### config.mk
export PLATFORM = ihp-sg13g2
export DESIGN_NAME = vector_load_store_unit
export DESIGN_NICKNAME = d
export VERILOG_FILES = /design/src/rtl/vlsu_pkg.sv /design/src/rtl/vlsu_addr_gen.sv /design/src/rtl/vector_load_store_unit.sv
export SDC_FILE = /design/constraint.sdc
export NUM_CORES = 1
export LEC_CHECK = 0
export BUFFER_PORTS_ARGS = -buffer_cell sg13g2_buf_2
export CORE_MARGIN = 30
export CORE_UTILIZATION = 51
export DETAILED_ROUTE_END_ITERATION = 12
export PLACE_DENSITY_LB_ADDON = 0.08
export SKIP_LAST_GASP = 1
export SYNTH_ARGS = -nofsm -noshare
export SYNTH_HDL_FRONTEND = slang
export SYNTH_HIERARCHICAL = 1
export SYNTH_SLANG_ARGS = --single-unit
### constraint.sdc
create_clock -name clock -period 5.9 [get_ports clock]
set_clock_uncertainty 0.05 [all_clocks]
set_input_delay 1.77 -clock clock [delete_from_list [all_inputs] [get_ports clock]]
set_output_delay 1.77 -clock clock [all_outputs]
set_load 0.05 [all_outputs]
### src/rtl/vlsu_pkg.sv
// Shared types and constants for the vector load/store unit.
package vlsu_pkg;

    localparam int unsigned LANES  = 4;
    localparam int unsigned BYTE_W = 8;
    localparam int unsigned VEC_W  = BYTE_W * LANES;
    localparam int unsigned IDX_W  = 2;
    localparam int unsigned VREG_W = 2;

    localparam logic [IDX_W-1:0] LAST_IDX = IDX_W'(LANES - 1);

    localparam logic OP_VLD = 1'b0;
    localparam logic OP_VST = 1'b1;

    typedef enum logic [2:0] {
        IDLE,
        LD_REQ,
        LD_WAIT,
        LD_WB,
        ST_WR
    } state_e;

endpackage

### src/rtl/vlsu_addr_gen.sv
// Lane address generator: base + idx*stride, wrapping modulo 2^ADDR_W.
module vlsu_addr_gen
    import vlsu_pkg::*;
#(
    parameter int unsigned ADDR_W = 8
) (
    input  logic [ADDR_W-1:0] base,
    input  logic [IDX_W-1:0]  idx,
    input  logic [ADDR_W-1:0] stride,
    output logic [ADDR_W-1:0] addr
);

    assign addr = base + ADDR_W'(ADDR_W'(idx) * stride);

endmodule

### src/rtl/vector_load_store_unit.sv
// Multi-cycle mover between the vector register file and byte-wide data memory.
// Optional per-lane address stride enabled by defining VLSU_STRIDE_EN.
module vector_load_store_unit
    import vlsu_pkg::*;
#(
    parameter int unsigned ADDR_W = 8
) (
    input  logic              clock,
    input  logic              reset,
    input  logic              start,
    input  logic              op,
    input  logic [VREG_W-1:0] vreg,
    input  logic [ADDR_W-1:0] base,
`ifdef VLSU_STRIDE_EN
    input  logic [ADDR_W-1:0] stride,
`endif
    output logic              busy,
    output logic              done,
    output logic [ADDR_W-1:0] mem_addr,
    output logic              mem_read,
    output logic              mem_write,
    output logic [BYTE_W-1:0] mem_wdata,
    input  logic [BYTE_W-1:0] mem_rdata,
    output logic [VREG_W-1:0] vrf_rreg,
    input  logic [VEC_W-1:0]  vrf_rdata,
    output logic [VREG_W-1:0] vrf_wreg,
    output logic [VEC_W-1:0]  vrf_wdata,
    output logic              vrf_write
);

    state_e                    state;
    logic [IDX_W-1:0]          idx;
    logic [IDX_W-1:0]          idx_n;
    logic [VREG_W-1:0]         vreg_q;
    logic [ADDR_W-1:0]         base_q;
    logic [ADDR_W-1:0]         stride_q;
    logic [ADDR_W-1:0]         stride_in;
    logic [VEC_W-1:0]          st_buf;
    logic [VEC_W-BYTE_W-1:0]   asm_q;
    logic [ADDR_W-1:0]         ag_base;
    logic [ADDR_W-1:0]         ag_stride;
    logic [IDX_W-1:0]          ag_idx;
    logic [ADDR_W-1:0]         ag_addr;

`ifdef VLSU_STRIDE_EN
    assign stride_in = stride;
`else
    assign stride_in = ADDR_W'(1);
`endif

    assign idx_n = idx + IDX_W'(1);

    // Register file is read combinationally while idle so VST can snapshot at acceptance.
    assign vrf_rreg = (state == IDLE && !reset) ? vreg : '0;

    // Outputs are registered, so the generator computes the address of the next lane.
    always_comb begin
        ag_base   = base_q;
        ag_idx    = idx_n;
        ag_stride = stride_q;
        if (state == IDLE) begin
            ag_base   = base;
            ag_idx    = '0;
            ag_stride = stride_in;
        end
    end

    vlsu_addr_gen #(.ADDR_W(ADDR_W)) u_addr_gen (
        .base   (ag_base),
        .idx    (ag_idx),
        .stride (ag_stride),
        .addr   (ag_addr)
    );

    always_ff @(posedge clock or posedge reset) begin
        if (reset) begin
            state     <= IDLE;
            idx       <= '0;
            vreg_q    <= '0;
            base_q    <= '0;
            stride_q  <= '0;
            st_buf    <= '0;
            asm_q     <= '0;
            busy      <= 1'b0;
            done      <= 1'b0;
            mem_addr  <= '0;
            mem_read  <= 1'b0;
            mem_write <= 1'b0;
            mem_wdata <= '0;
            vrf_wreg  <= '0;
            vrf_wdata <= '0;
            vrf_write <= 1'b0;
        end else begin
            busy      <= 1'b0;
            done      <= 1'b0;
            mem_read  <= 1'b0;
            mem_write <= 1'b0;
            vrf_write <= 1'b0;
            case (state)
                IDLE: begin
                    if (start) begin
                        vreg_q   <= vreg;
                        base_q   <= base;
                        stride_q <= stride_in;
                        idx      <= '0;
                        busy     <= 1'b1;
                        mem_addr <= ag_addr;
                        if (op == OP_VST) begin
                            st_buf    <= vrf_rdata;
                            mem_write <= 1'b1;
                            mem_wdata <= vrf_rdata[BYTE_W-1:0];
                            state     <= ST_WR;
                        end else begin
                            mem_read <= 1'b1;
                            state    <= LD_REQ;
                        end
                    end
                end
                LD_REQ: begin
                    busy <= 1'b1;
                    // Read data trails the address by a cycle; shift bytes in from the top.
                    if (idx != '0) begin
                        asm_q <= {mem_rdata, asm_q[VEC_W-BYTE_W-1:BYTE_W]};
                    end
                    if (idx == LAST_IDX) begin
                        state <= LD_WAIT;
                    end else begin
                        idx      <= idx_n;
                        mem_read <= 1'b1;
                        mem_addr <= ag_addr;
                    end
                end
                LD_WAIT: begin
                    busy      <= 1'b1;
                    done      <= 1'b1;
                    vrf_write <= 1'b1;
                    vrf_wreg  <= vreg_q;
                    vrf_wdata <= {mem_rdata, asm_q};
                    state     <= LD_WB;
                end
                LD_WB: begin
                    state <= IDLE;
                end
                ST_WR: begin
                    if (idx == LAST_IDX) begin
                        state <= IDLE;
                    end else begin
                        idx       <= idx_n;
                        busy      <= 1'b1;
                        done      <= (idx_n == LAST_IDX);
                        mem_write <= 1'b1;
                        mem_addr  <= ag_addr;
                        mem_wdata <= st_buf[{idx_n, 3'b000} +: BYTE_W];
                    end
                end
                default: begin
                    state <= IDLE;
                end
            endcase
        end
    end

endmodule

* Word level (Yosys, flattened, before mapping)
Cells that the tools add are included.
** Operators by class
- Add/subtract/negate cells :: 2
- Multipliers :: 1
- Div/mod/pow operators :: 0
- Magnitude comparators :: 0
- Equality and inequality tests :: 11
- Shifts and indexed selects :: 1
- Mux-type cells :: 31
- Bitwise operators :: 0
- Reduce and logical (&&, ||, !) cells :: 14
** Operators with widths (count)
- $mux W8 :: 6
- $pmux W8 S2 :: 2
- $shiftx A32 B6 Y8 :: 1
- $mux W3 :: 4
- $ne A2 B2 Y1 const B :: 6
- $pmux W3 S4 :: 1
- $mux W1 :: 9
- $reduce_and A3 Y1 :: 3
- $add A8 B8 Y8 :: 1
- $mux W2 :: 4
- $pmux W1 S2 :: 3
- $reduce_bool A2 Y1 :: 3
- $eq A2 B2 Y1 const B :: 2
- $pmux W2 S2 :: 1
- $reduce_and A2 Y1 :: 2
- $reduce_and A4 Y1 :: 1
- $reduce_or A2 Y1 :: 2
- $eq A3 B1 Y1 const B :: 1
- $eq A3 B2 Y1 const B :: 1
- $eq A3 B3 Y1 const B :: 1
- $logic_not A3 Y1 :: 1
- $mul A2 B1 Y3 :: 1
- $pmux W1 S3 :: 1
- $add A2 B1 Y2 const B :: 1
- other kinds (2) :: 2
** Storage, ports and cells
- Register bits :: 127
- Latch bits :: 0
- Memory bits (writable) :: 0
- Memory bits (read-only) :: 0
- Memories :: 0

* Logic depth before layout (Yosys ltp)
Gate-level depths: netlist of the first run.
- Word-level depth :: 6
- Depth in mapped cells :: 14
- Depth with buffers taken out :: 10

* Hierarchy
The synthesis of the first run kept the hierarchy.
** Modules (own cells, without submodules)
- vector_load_store_unit :: times used 1, cells each 378, area each 10031.8 um^2, sequential area each 6221.6 um^2
- vlsu_addr_gen :: times used 1, cells each 143, area each 1478.5 um^2, sequential area each 0.0 um^2

* Least setup slack after synthesis of the first run
OpenSTA, ideal clock, no wires.
- Kind :: input port to output port
- Start point :: input port reset
- End point :: output port vrf_rreg[0]
- Data arrival time :: 4.161 ns
- Required time :: 4.080 ns
- Path slack :: -0.081 ns
- Stages :: 3
- Path buffers :: 0
- Cell sequence :: inv_1 > and2_1 > and2_1
** Between the ends
- Cells in the longest elaborated chain, start to end :: 3
** RTL lines
- start: declaration :: RTL line vector_load_store_unit.sv:9 : input logic reset,
- $logic_not A1 Y1 (no line)
- $logic_and A1 B1 Y1 :: RTL line vector_load_store_unit.sv:54 : assign vrf_rreg = (state == IDLE && !reset) ? vreg : '0;
- $mux W2 :: RTL line vector_load_store_unit.sv:54
- end: declaration :: RTL line vector_load_store_unit.sv:24 : output logic [VREG_W-1:0] vrf_rreg,
Every way passes these cells.

* Final worst setup path of the first run
- Start point :: input port reset
- End point :: output port vrf_rreg[1]
The elaborated chain is that of the path after synthesis.

==> metrics, run 1 <==
Hold Fails Final Rpt=0; Area Overhead vs Synth=21.3%; Final Max Tran Viols=0; Placed Cells=673; Avg Vias per Cell=6.08; CTS buffer count=49; CTS max path bufs=3; Yosys warning total=4; post-place setup slack=around 1800 ps; n_taps=0; Initial Util=0.521; largest net degree at the start of global routing=17; failing checks=max-fanout violations; Critical Path AT=2220 ps; synthesized area=11500 um2; post-synthesis cell type count=32; Post-CTS Setup Inserts=0; Max-Cap Viols=0; DP HPWL=16100 um; row count=39; Mapped Cells=around 520; reg2reg path depth=12; setup ws final=~1900 ps; Metal3 wire len=9840 um; Avg Cell Area, Syn=roughly 22 um2; post-synth top area cell=dfrbpq_1; RSZ-0062 raised after global routing=false; final wirelength=roughly 21000 um; Metal2 wire length=11000 um; Root Buffer=buf_8; core area=22100 um2; PwrDens=324 nW/um2; final setup violation count=0; DRC viols=0; worst rel slew slack=0.813; Reg-to-Reg End=mem_addr[6]; Post-DP Area=12500 um2; drt first pass iters=4; Wirelength per Cell=29.2 um; Seq cells post-synth=127; critical path endpoint category=output port; Max Fclk=247 MHz; chip height=between 200 and 250 um; DR WL Metal4=~250 um; worst slew pin tran=468 ps; Cell Chain, Critical Path=buf_2, inv_2, and2_1, and2_1, buf_2; gr ovfl total=0; Hold EP=stride_q[0]; layout cell share with drive strength beyond 1=0.238; Min-Delay Path Depth=1; pins over their fanout limit=1; GR Util All Layers=0.0641; worst path bufs/invs=3; number of global-route vias before repair=4692; Worst path slowest cell=buf_2; Hold WS=243 ps; Clock Sink Count=127; Final min period=4040 ps; R2R setup slack=3190 ps; worst-skew pair later-pin latency=about 370 ps; Die Span X=about 210 um; Hold Crit Class=flip-flop to flip-flop; Commonest cells post-synth=145 x mux2_1, 127 x dfrbpq_1, 35 x nand3_1; Crit Path Class=primary input to output port; Post-CTS Hold Buffers=0; Finished Cell Area=14000 um2; Crit path largest cell delay=approximately 140 ps; CP delay by family, top=buffers and inverters; Leakage=625 nW; Via Count=4396; predominant post-synthesis flop cell=dfrbpq_1; I/O pins=111; buffers added on ports=110; startpoint types=primary input; initial antenna violation count=0; outcome=finished, violations left; Setup TNS Final=0 ps; fillers=1042; Final Cycle Share=0.685; # nets final=between 700 and 800; antenna viol nets, final=0; H-tree depth=5; CTS tree=done; post-CTS sizing=0; first-pass GRT wire length=32400 um; FF-to-FF Start=state[0]; register area share after synthesis=0.541; Crit Path Max Fanout=6; synth top area cells=dfrbpq_1 54%, mux2_1 23%, buf_8 3.7%; Layout Cells excl Fill=between 700 and 800; die area=44200 um2; worst vdd ir=between 2000 and 2500 uV; GP Congestion=roughly 0.54; Worst Path Required=4080 ps; clk slew on worst S/H paths=20 ps; top cell type's share of synthesized area=0.541; Antenna diodes=0; top-count cell post-synth=mux2_1; Worst Hold Launch=stride_q[0]; Iter 0 DRT Violations=186
==> state kept, by name, indices dropped and copies added (netlist names) <==
| signal | count |
|---|---|
| asm_q | 24 |
| base_q | 8 |
| busy | 1 |
| done | 1 |
| idx | 2 |
| mem_addr | 8 |
| mem_read | 1 |
| mem_wdata | 8 |
| mem_write | 1 |
| st_buf | 32 |
| state | 3 |
| stride_q | 1 |
| vreg_q | 2 |
| vrf_wdata | 32 |
| vrf_wreg | 2 |
| vrf_write | 1 |
==> power breakdown <==
| group | switching (mW) | total [mW] | internal [mW] |
|---|---|---|---|
| clock | 0.314 | 1.12 | 0.802 |
| sequential | 0.143 | 1.88 | 1.73 |
| combinational | 0.847 | 1.53 | 0.687 |
==> per-stage QoR <==
stage / utilization / power, mW
final: 0.633 / 4.53
after global routing: 0.633 / 4.75
after CTS: 0.633 / 4.55
after detailed placement: 0.564 / 3.42
after global placement: 0.564 / 3.38
after floorplan: - / 3.14
==> routing by layer <==
layer	GRT usage	up-vias	part of all wire
Metal1	-	2325	-
Metal2	0.155	2024	0.52
Metal4	0.0000980	0	0.012
Metal3	0.106	47	0.47
Metal5	0	-	0
==> how the worst max path moves through the flow <==
stage | from | endpoint | slack [ps] | cells past startpoint
CTS | reset | vrf_rreg[1] | 1850 | 5
global route | reset | vrf_rreg[0] | 1800 | 5
global placement | reset | vrf_rreg[0] | 1850 | 5
finish | reset | vrf_rreg[1] | 1860 | 5
floorplan | reset | vrf_rreg[0] | 910 | 3
detailed placement | reset | vrf_rreg[1] | 1850 | 5
==> cell families (layout without fill, tap and decap cells) <==
kind of cell / count (synthesis) / after routing / synth area share
multiplexers: 145 / 145 / 0.229
XOR/XNOR: 21 / 21 / 0.0265
buffers and inverters: 45 / 222 / 0.0575
flip-flops: 127 / 127 / 0.541
other: 1 / 26 / 0.000631
AND/OR/NAND/NOR: 123 / 123 / 0.0974
AO/OA/AOI/OAI: 59 / 59 / 0.0488
==> layout by cell type (no fill, tap or decap), types with 2 or more instances in the layout <==
| cell type | netlist | final |
|---|---|---|
| nor2b_1 | 5 | 5 |
| a22oi_1 | 6 | 6 |
| nor2b_2 | 3 | 3 |
| buf_16 | 0 | 16 |
| a21oi_1 | 19 | 19 |
| nor3_1 | 4 | 4 |
| dfrbpq_1 | 127 | 127 |
| xnor2_1 | 18 | 18 |
| and3_1 | 4 | 4 |
| tielo | 1 | 26 |
| nand2_1 | 22 | 22 |
| inv_1 | 12 | 12 |
| a21o_1 | 3 | 3 |
| o21ai_1 | 30 | 30 |
| buf_2 | 7 | 110 |
| nand3_1 | 35 | 35 |
| buf_1 | 1 | 50 |
| xor2_1 | 3 | 3 |
| mux2_1 | 145 | 145 |
| nor2_1 | 17 | 17 |
| or4_1 | 2 | 2 |
| and2_1 | 6 | 6 |
| nand2_2 | 6 | 6 |
| nand2b_1 | 9 | 9 |
| nand4_1 | 3 | 3 |
| buf_8 | 18 | 33 |
| or2_1 | 3 | 3 |
==> cell type report <==
| cell class | instances | area [um2] | share of cell area |
|---|---|---|---|
| Clock buffer | 49 | 1500 | 0.108 |
| Clock inverter | 1 | 5.44 | 0.000390 |
| Inverter | 12 | 67.1 | 0.00481 |
| Multi-Input combinational cell | 348 | 4620 | 0.331 |
| Sequential cell | 127 | 6220 | 0.445 |
| Tie cell | 26 | 189 | 0.0135 |
| Timing Repair Buffer | 160 | 1360 | 0.0974 |
==> worst reg2reg max path: cells and delay by family, from the launching register on <==
family / cells / stage delay (ps)
AOI/OAI and AO/OA: 5 / 930
DFF: 1 / 210
and+or+nand+nor: 3 / 610
muxes: 2 / 340
buffers and inverters: 2 / 450
(Power assumes the default switching activity.)
==> run 2: changes to the inputs <==
==> constraint.sdc (replaced) <==
create_clock -name clock -period 3.6 [get_ports clock]
set_clock_uncertainty 0.05 [all_clocks]
set_input_delay 1.08 -clock clock [delete_from_list [all_inputs] [get_ports clock]]
set_output_delay 1.08 -clock clock [all_outputs]
set_load 0.05 [all_outputs]
==> run 2 against run 1 <==
  * The flow still finishes with violations (max-fanout violations)
  * Cell count increased by 0.28%
  * Register-to-register slack worse by 2000 ps
  * Combinational power up 64%
  * Sequential power is 63% higher
  * Wire length about the same
  * Clock-buffer cell count unchanged
  * Critical path type unchanged
==> metrics, run 2 (synthesis results as in run 1) <==
Die Span X=210 um (unchanged); buffers added on ports=110 (unchanged); Final Cycle Share=0.735; Max Fclk=approximately 380 MHz; worst vdd ir=4570 uV (+94%); GP Congestion=0.541 (+0.19%); antenna viol nets, final=0 (unchanged); most frequent cells in the layout=145 x mux2_1, 127 x dfrbpq_1, 110 x buf_2; Final Max Tran Viols=0 (unchanged); Crit path largest cell delay=140 ps (about the same); total power=7.43 mW (+64%); Iter 0 DRT Violations=172 (-7.5%); Leakage=622 nW (-0.58%); Hold Fails Final Rpt=0 (unchanged); Max-Cap Viols=0 (unchanged); Post-DP Area=12500 um2 (+0.15%); PwrDens=531 nW/um2 (+64%); # nets final=780 (+0.26%); Initial Util=0.521 (unchanged); Avg Vias per Cell=5.93 (-2.5%); worst rel slew slack=0.833 (+0.0194); post-CTS sizing=0 (unchanged); DRC viols=0 (unchanged); Crit Path Class=primary input to output port; gr ovfl total=0 (unchanged); Post-CTS Hold Buffers=0 (unchanged); top flop regs=st_buf (32), vrf_wdata (32), asm_q (24); DR WL Metal4=377 um (+48%); Root Buffer=buf_8; clk slew on worst S/H paths=20 ps (about the same); startpoint types=primary input; first-pass GRT wire length=32300 um (-0.22%); Cell Chain, Critical Path=buf_2, inv_4, and2_1, and2_1, buf_2; row count=39 (unchanged); largest net degree at the start of global routing=17 (unchanged); critical path endpoint category=output port; RSZ-0062 raised after global routing=false; worst path bufs/invs=3 (unchanged); chip height=210 um (unchanged); drt first pass iters=4 (unchanged); initial antenna violation count=0 (unchanged); Setup crit start=reset; worst slew pin tran=419 ps (-48.8 ps); worst-skew pair later-pin latency=360 ps (about the same); failing checks=max-fanout violations; outcome=finished, violations left; Worst path slowest cell=buf_2; GR Util All Layers=0.0643 (+0.000281); Antenna diodes=0 (unchanged); Util after Layout=0.633 (+0.000822); Clock Sink Count=127 (unchanged); final setup violation count=0 (unchanged); Crit Path Max Fanout=4 (-2); Hold Crit Class=flip-flop to flip-flop; CTS max path bufs=3 (unchanged); Placed Cells=675 (+0.30%); Worst Hold Launch=stride_q[0]; I/O pins=111 (unchanged); pins over their fanout limit=1 (unchanged); Metal3 wire len=9790 um (-0.57%); CTS buffer count=49 (unchanged); H-tree depth=5 (unchanged); Final min period=~2600 ps; CP delay by family, top=buffers and inverters; Via Count=4296 (-2.3%); core area=22100 um2 (unchanged); Area Overhead vs Synth=21.5%; FF-to-FF Start=state[1]; number of global-route vias before repair=4605 (-1.9%); Finished Cell Area=14000 um2 (+0.13%); commonest non-fill, non-tap cell in the layout=mux2_1; Post-CTS Setup Inserts=0 (unchanged); n_taps=0 (unchanged); Setup TNS Final=0 ps (unchanged); Worst Path Required=2470 ps (-1610 ps); die area=44200 um2 (unchanged); Wirelength per Cell=29.2 um (-0.20%); Metal2 wire length=11000 um (-0.45%); DP HPWL=16200 um (+0.69%); layout cell share with drive strength beyond 1=0.237 (-0.000656); Critical Path AT=1520 ps (-700 ps); final wirelength=21100 um (about the same); CTS tree=done; Layout Cells excl Fill=725 (+0.28%)
==> run 2: cell count changes in the layout (fill, tap and decap cells not counted) <==
cell   before  now
inv_2       1    0
buf_1      50   52
inv_4       0    1
==> run 2: power breakdown <==
group,total [mW],internal (mW),switching [mW]
registers,3.07,2.84,0.233
clock network,1.84,1.32,0.524
logic,2.51,1.13,1.39
==> run 2: metrics by stage <==
| stage | setup WS [ps] | hold slack [ps] |
|---|---|---|
| 6_report | 952 | 229 |
| 5_1_grt | 915 | 244 |
| 4_1_cts | 936 | 232 |
| 3_5_place_dp | 889 | 230 |
| 3_3_place_gp | 926 | 225 |
| 2_1_floorplan | 495 | 212 |
==> run 2: path summary, 6_finish.rpt <==
path                          endpoint  slack (ps)  cells after the start
min reg2reg                stride_q[0]         230                      1
min                        stride_q[0]         230                      1
max                        vrf_rreg[0]         950                      5
min in group asynchronous    vreg_q[0]         880                      2
max reg2reg                mem_addr[6]        1150                     11
max in group asynchronous    base_q[0]        1620                      6
==> run 2: metal layers <==
layer,vias up,GRT usage,share of wire
Metal1,2319,-,-
Metal5,-,0,0
Metal4,0,0.000588,0.018
Metal3,48,0.106,0.46
Metal2,1929,0.156,0.52
==> run 2: cell type report <==
class,count,area [um2]
inverters,12,70.8
multi-input cells,348,4620
tie cells,26,189
clock inverters,1,5.44
flip-flops and latches,127,6220
fillers,1047,8090
clock buffers,49,1500
repair buffers,162,1380
==> run 3: changes to the inputs <==
--- a/config.mk
+++ b/config.mk
@@ -7,7 +7,7 @@
 export LEC_CHECK = 0
 export BUFFER_PORTS_ARGS = -buffer_cell sg13g2_buf_2
 export CORE_MARGIN = 30
-export CORE_UTILIZATION = 51
+export CORE_UTILIZATION = 57
 export DETAILED_ROUTE_END_ITERATION = 12
 export PLACE_DENSITY_LB_ADDON = 0.08
 export SKIP_LAST_GASP = 1
==> constraint.sdc (replaced) <==
create_clock -name clock -period 2.75 [get_ports clock]
set_clock_uncertainty 0.05 [all_clocks]
set_input_delay 0.825 -clock clock [delete_from_list [all_inputs] [get_ports clock]]
set_output_delay 0.825 -clock clock [all_outputs]
set_load 0.05 [all_outputs]
==> run 3 against run 2 <==
  * The flow still finishes with violations (max-fanout violations)
  * Utilization is 7.4 points higher
  * Register-to-register slack got worse by 680 ps
  * Cell count is 0.28% higher
  * Non-clock buffer count grew 2
  * Combinational power increased by 31%
  * Critical path depth rose by 6
  * Sequential cell count unchanged
  * Total power increased by 31%
  * Die area down 7.6%
  * Critical endpoint is now mem_addr[6]
  * Largest cell class unchanged
  * Largest power group unchanged
==> metrics, run 3 (synthesis results as in run 1) <==
outcome=finished, violations left; failing checks=max-fanout violations; post-CTS sizing=0 (unchanged); Min-Delay Path Depth=1 (unchanged); Iter 0 DRT Violations=225 (+31%); Worst Path Required=2940 ps (+470 ps); GR Util All Layers=0.0693 (+0.00499); critical path endpoint category=flip-flop; initial antenna violation count=0 (unchanged); Antenna diodes=0 (unchanged); layout cell share with drive strength beyond 1=0.239 (+0.00210); Via Count=4339 (+1.0%); row count=37 (-5.1%); Critical Path AT=2470 ps (+950 ps); CTS max path bufs=3 (unchanged); post-place setup slack=242 ps (-647 ps); pins over their fanout limit=1 (unchanged); antenna viol nets, final=0 (unchanged); buffers added on ports=110 (unchanged); final wirelength=21100 um (-0.36%); first-pass GRT wire length=32700 um (+1.1%); Crit Path Class=flip-flop to flip-flop; Worst path slowest cell=a221oi_1; R2R setup slack=470 ps (-680 ps); clk slew on worst S/H paths=30 ps (about the same); Root Buffer=buf_8; Hold Fails Final Rpt=0 (unchanged); fillers=850 (-19%); Max Fclk=439 MHz; GP Congestion=0.552 (+2.1%); area occupied by multi-input gates=4620 um2 (unchanged); Metal2 wire length=11300 um (+3.1%); Setup TNS Final=0 ps (unchanged); reg2reg path depth=11 (unchanged); Avg Vias per Cell=5.97 (+0.72%); H-tree depth=5 (unchanged); RSZ-0062 raised after global routing=false; commonest non-fill, non-tap cell in the layout=mux2_1; worst slew pin tran=432 ps (+12.3 ps); # nets final=782 (+0.26%); n_taps=0 (unchanged); CP delay by family, top=compound AO/OA/AOI/OAI gates; register area=6220 um2 (unchanged); CTS buffer count=49 (unchanged); DR WL Metal4=312 um (-17%); worst-skew pair later-pin latency=370 ps (about the same); chip height=202 um (-3.9%); Crit Path Max Fanout=8 (+4); worst path bufs/invs=2 (-1); worst rel slew slack=0.828 (-0.00490); number of global-route vias before repair=4691 (+1.9%); I/O pins=111 (unchanged); Post-CTS Hold Buffers=0 (unchanged); gr ovfl total=0 (unchanged); DP HPWL=16200 um (+0.41%); Wirelength per Cell=29.0 um (-0.64%); Leakage=482 nW (-22%); DRC viols=0 (unchanged); Worst Hold Launch=stride_q[0]; PwrDens=695 nW/um2 (+31%); final setup violation count=0 (unchanged); startpoint types=flip-flop; worst vdd ir=9650 uV (+110%); Max-Cap Viols=0 (unchanged); Initial Util=0.581 (+0.0599); Clock Sink Count=127 (unchanged); die area=40800 um2 (-7.6%); Crit path largest cell delay=350 ps (+210 ps); core area=19800 um2 (-10%); Die Span X=202 um (-3.9%); setup ws final=472 ps (-481 ps); largest net degree at the start of global routing=17 (unchanged); Final Max Tran Viols=0 (unchanged); Cell Chain, Critical Path=nor3_2, or2_1, buf_1, inv_1, a21o_1, a21oi_1, nor4_2, a221oi_1, a22oi_1, or4_1, mux2_1; Hold WS=238 ps (+9.36 ps); drt first pass iters=4 (unchanged); Hold Crit Class=flip-flop to flip-flop; Post-CTS Setup Inserts=0 (unchanged); CTS tree=done; Metal3 wire len=9430 um (-3.6%); top flop regs=st_buf (32), vrf_wdata (32), asm_q (24); FF-to-FF Start=state[0]; Reg-to-Reg End=mem_addr[6]; Hold EP=stride_q[0]; Area Overhead vs Synth=21.7%; Final Cycle Share=0.828; top sig layer=Metal4; most frequent cells in the layout=145 x mux2_1, 127 x dfrbpq_1, 112 x buf_2; Setup crit start=state[0]; Final min period=about 2300 ps
[run 3: changes by cell type in the layout (fill, tap and decap cells not counted)]
cell	change
buf_2	+2
[run 3: stage by stage]
stage               cell area, um2  total power [mW]  std cells   util
detailed placement           12500              7.34        677  0.631
CTS                          14000              9.77        727  0.707
global route                 14000              10.2        727  0.707
global placement             12500              7.27        677  0.631
finish                       14000              9.73        727  0.707
floorplan                    11700              6.74        546      -
[run 3: final cells by class]
cell class | count | area share
Clock buffer | 49 | 0.107
Timing Repair Buffer | 164 | 0.0995
Multi-Input combinational cell | 348 | 0.330
Tie cell | 26 | 0.0135
Sequential cell | 127 | 0.444
Clock inverter | 1 | 0.000389
Inverter | 12 | 0.00505
[run 3: how the worst max path moves through the flow]
| stage | to | slack (ps) | depth (start not counted) |
|---|---|---|---|
| final | mem_addr[6] | 470 | 11 |
| after global routing | mem_addr[6] | 260 | 11 |
| after CTS | mem_addr[6] | 480 | 10 |
| after detailed placement | mem_addr[6] | 240 | 10 |
| after global placement | mem_addr[6] | 310 | 10 |
| after floorplan | vrf_rreg[0] | 160 | 3 |
[run 3: where the power goes]
group | internal [mW] | switching [mW] | total [mW]
clock network | 1.72 | 0.681 | 2.40
logic | 1.48 | 1.82 | 3.30
registers | 3.72 | 0.314 | 4.03
total | 6.92 | 2.81 | 9.73
[run 3: worst reg2reg max path, stage delays in order, from the launching register on]
cell	delay (ps)
dfrbpq_1	220
nor3_2	300
or2_1	160
buf_1	170
inv_1	110
a21o_1	140
a21oi_1	100
nor4_2	80
a221oi_1	350
a22oi_1	160
or4_1	210
mux2_1	110
[run 3: metal layers]
metal   GRT usage  vias to the layer above
Metal1          -                     2323
Metal5          0                        -
Metal2      0.171                     1949
Metal3      0.112                       67
Metal4   0.000531                        0
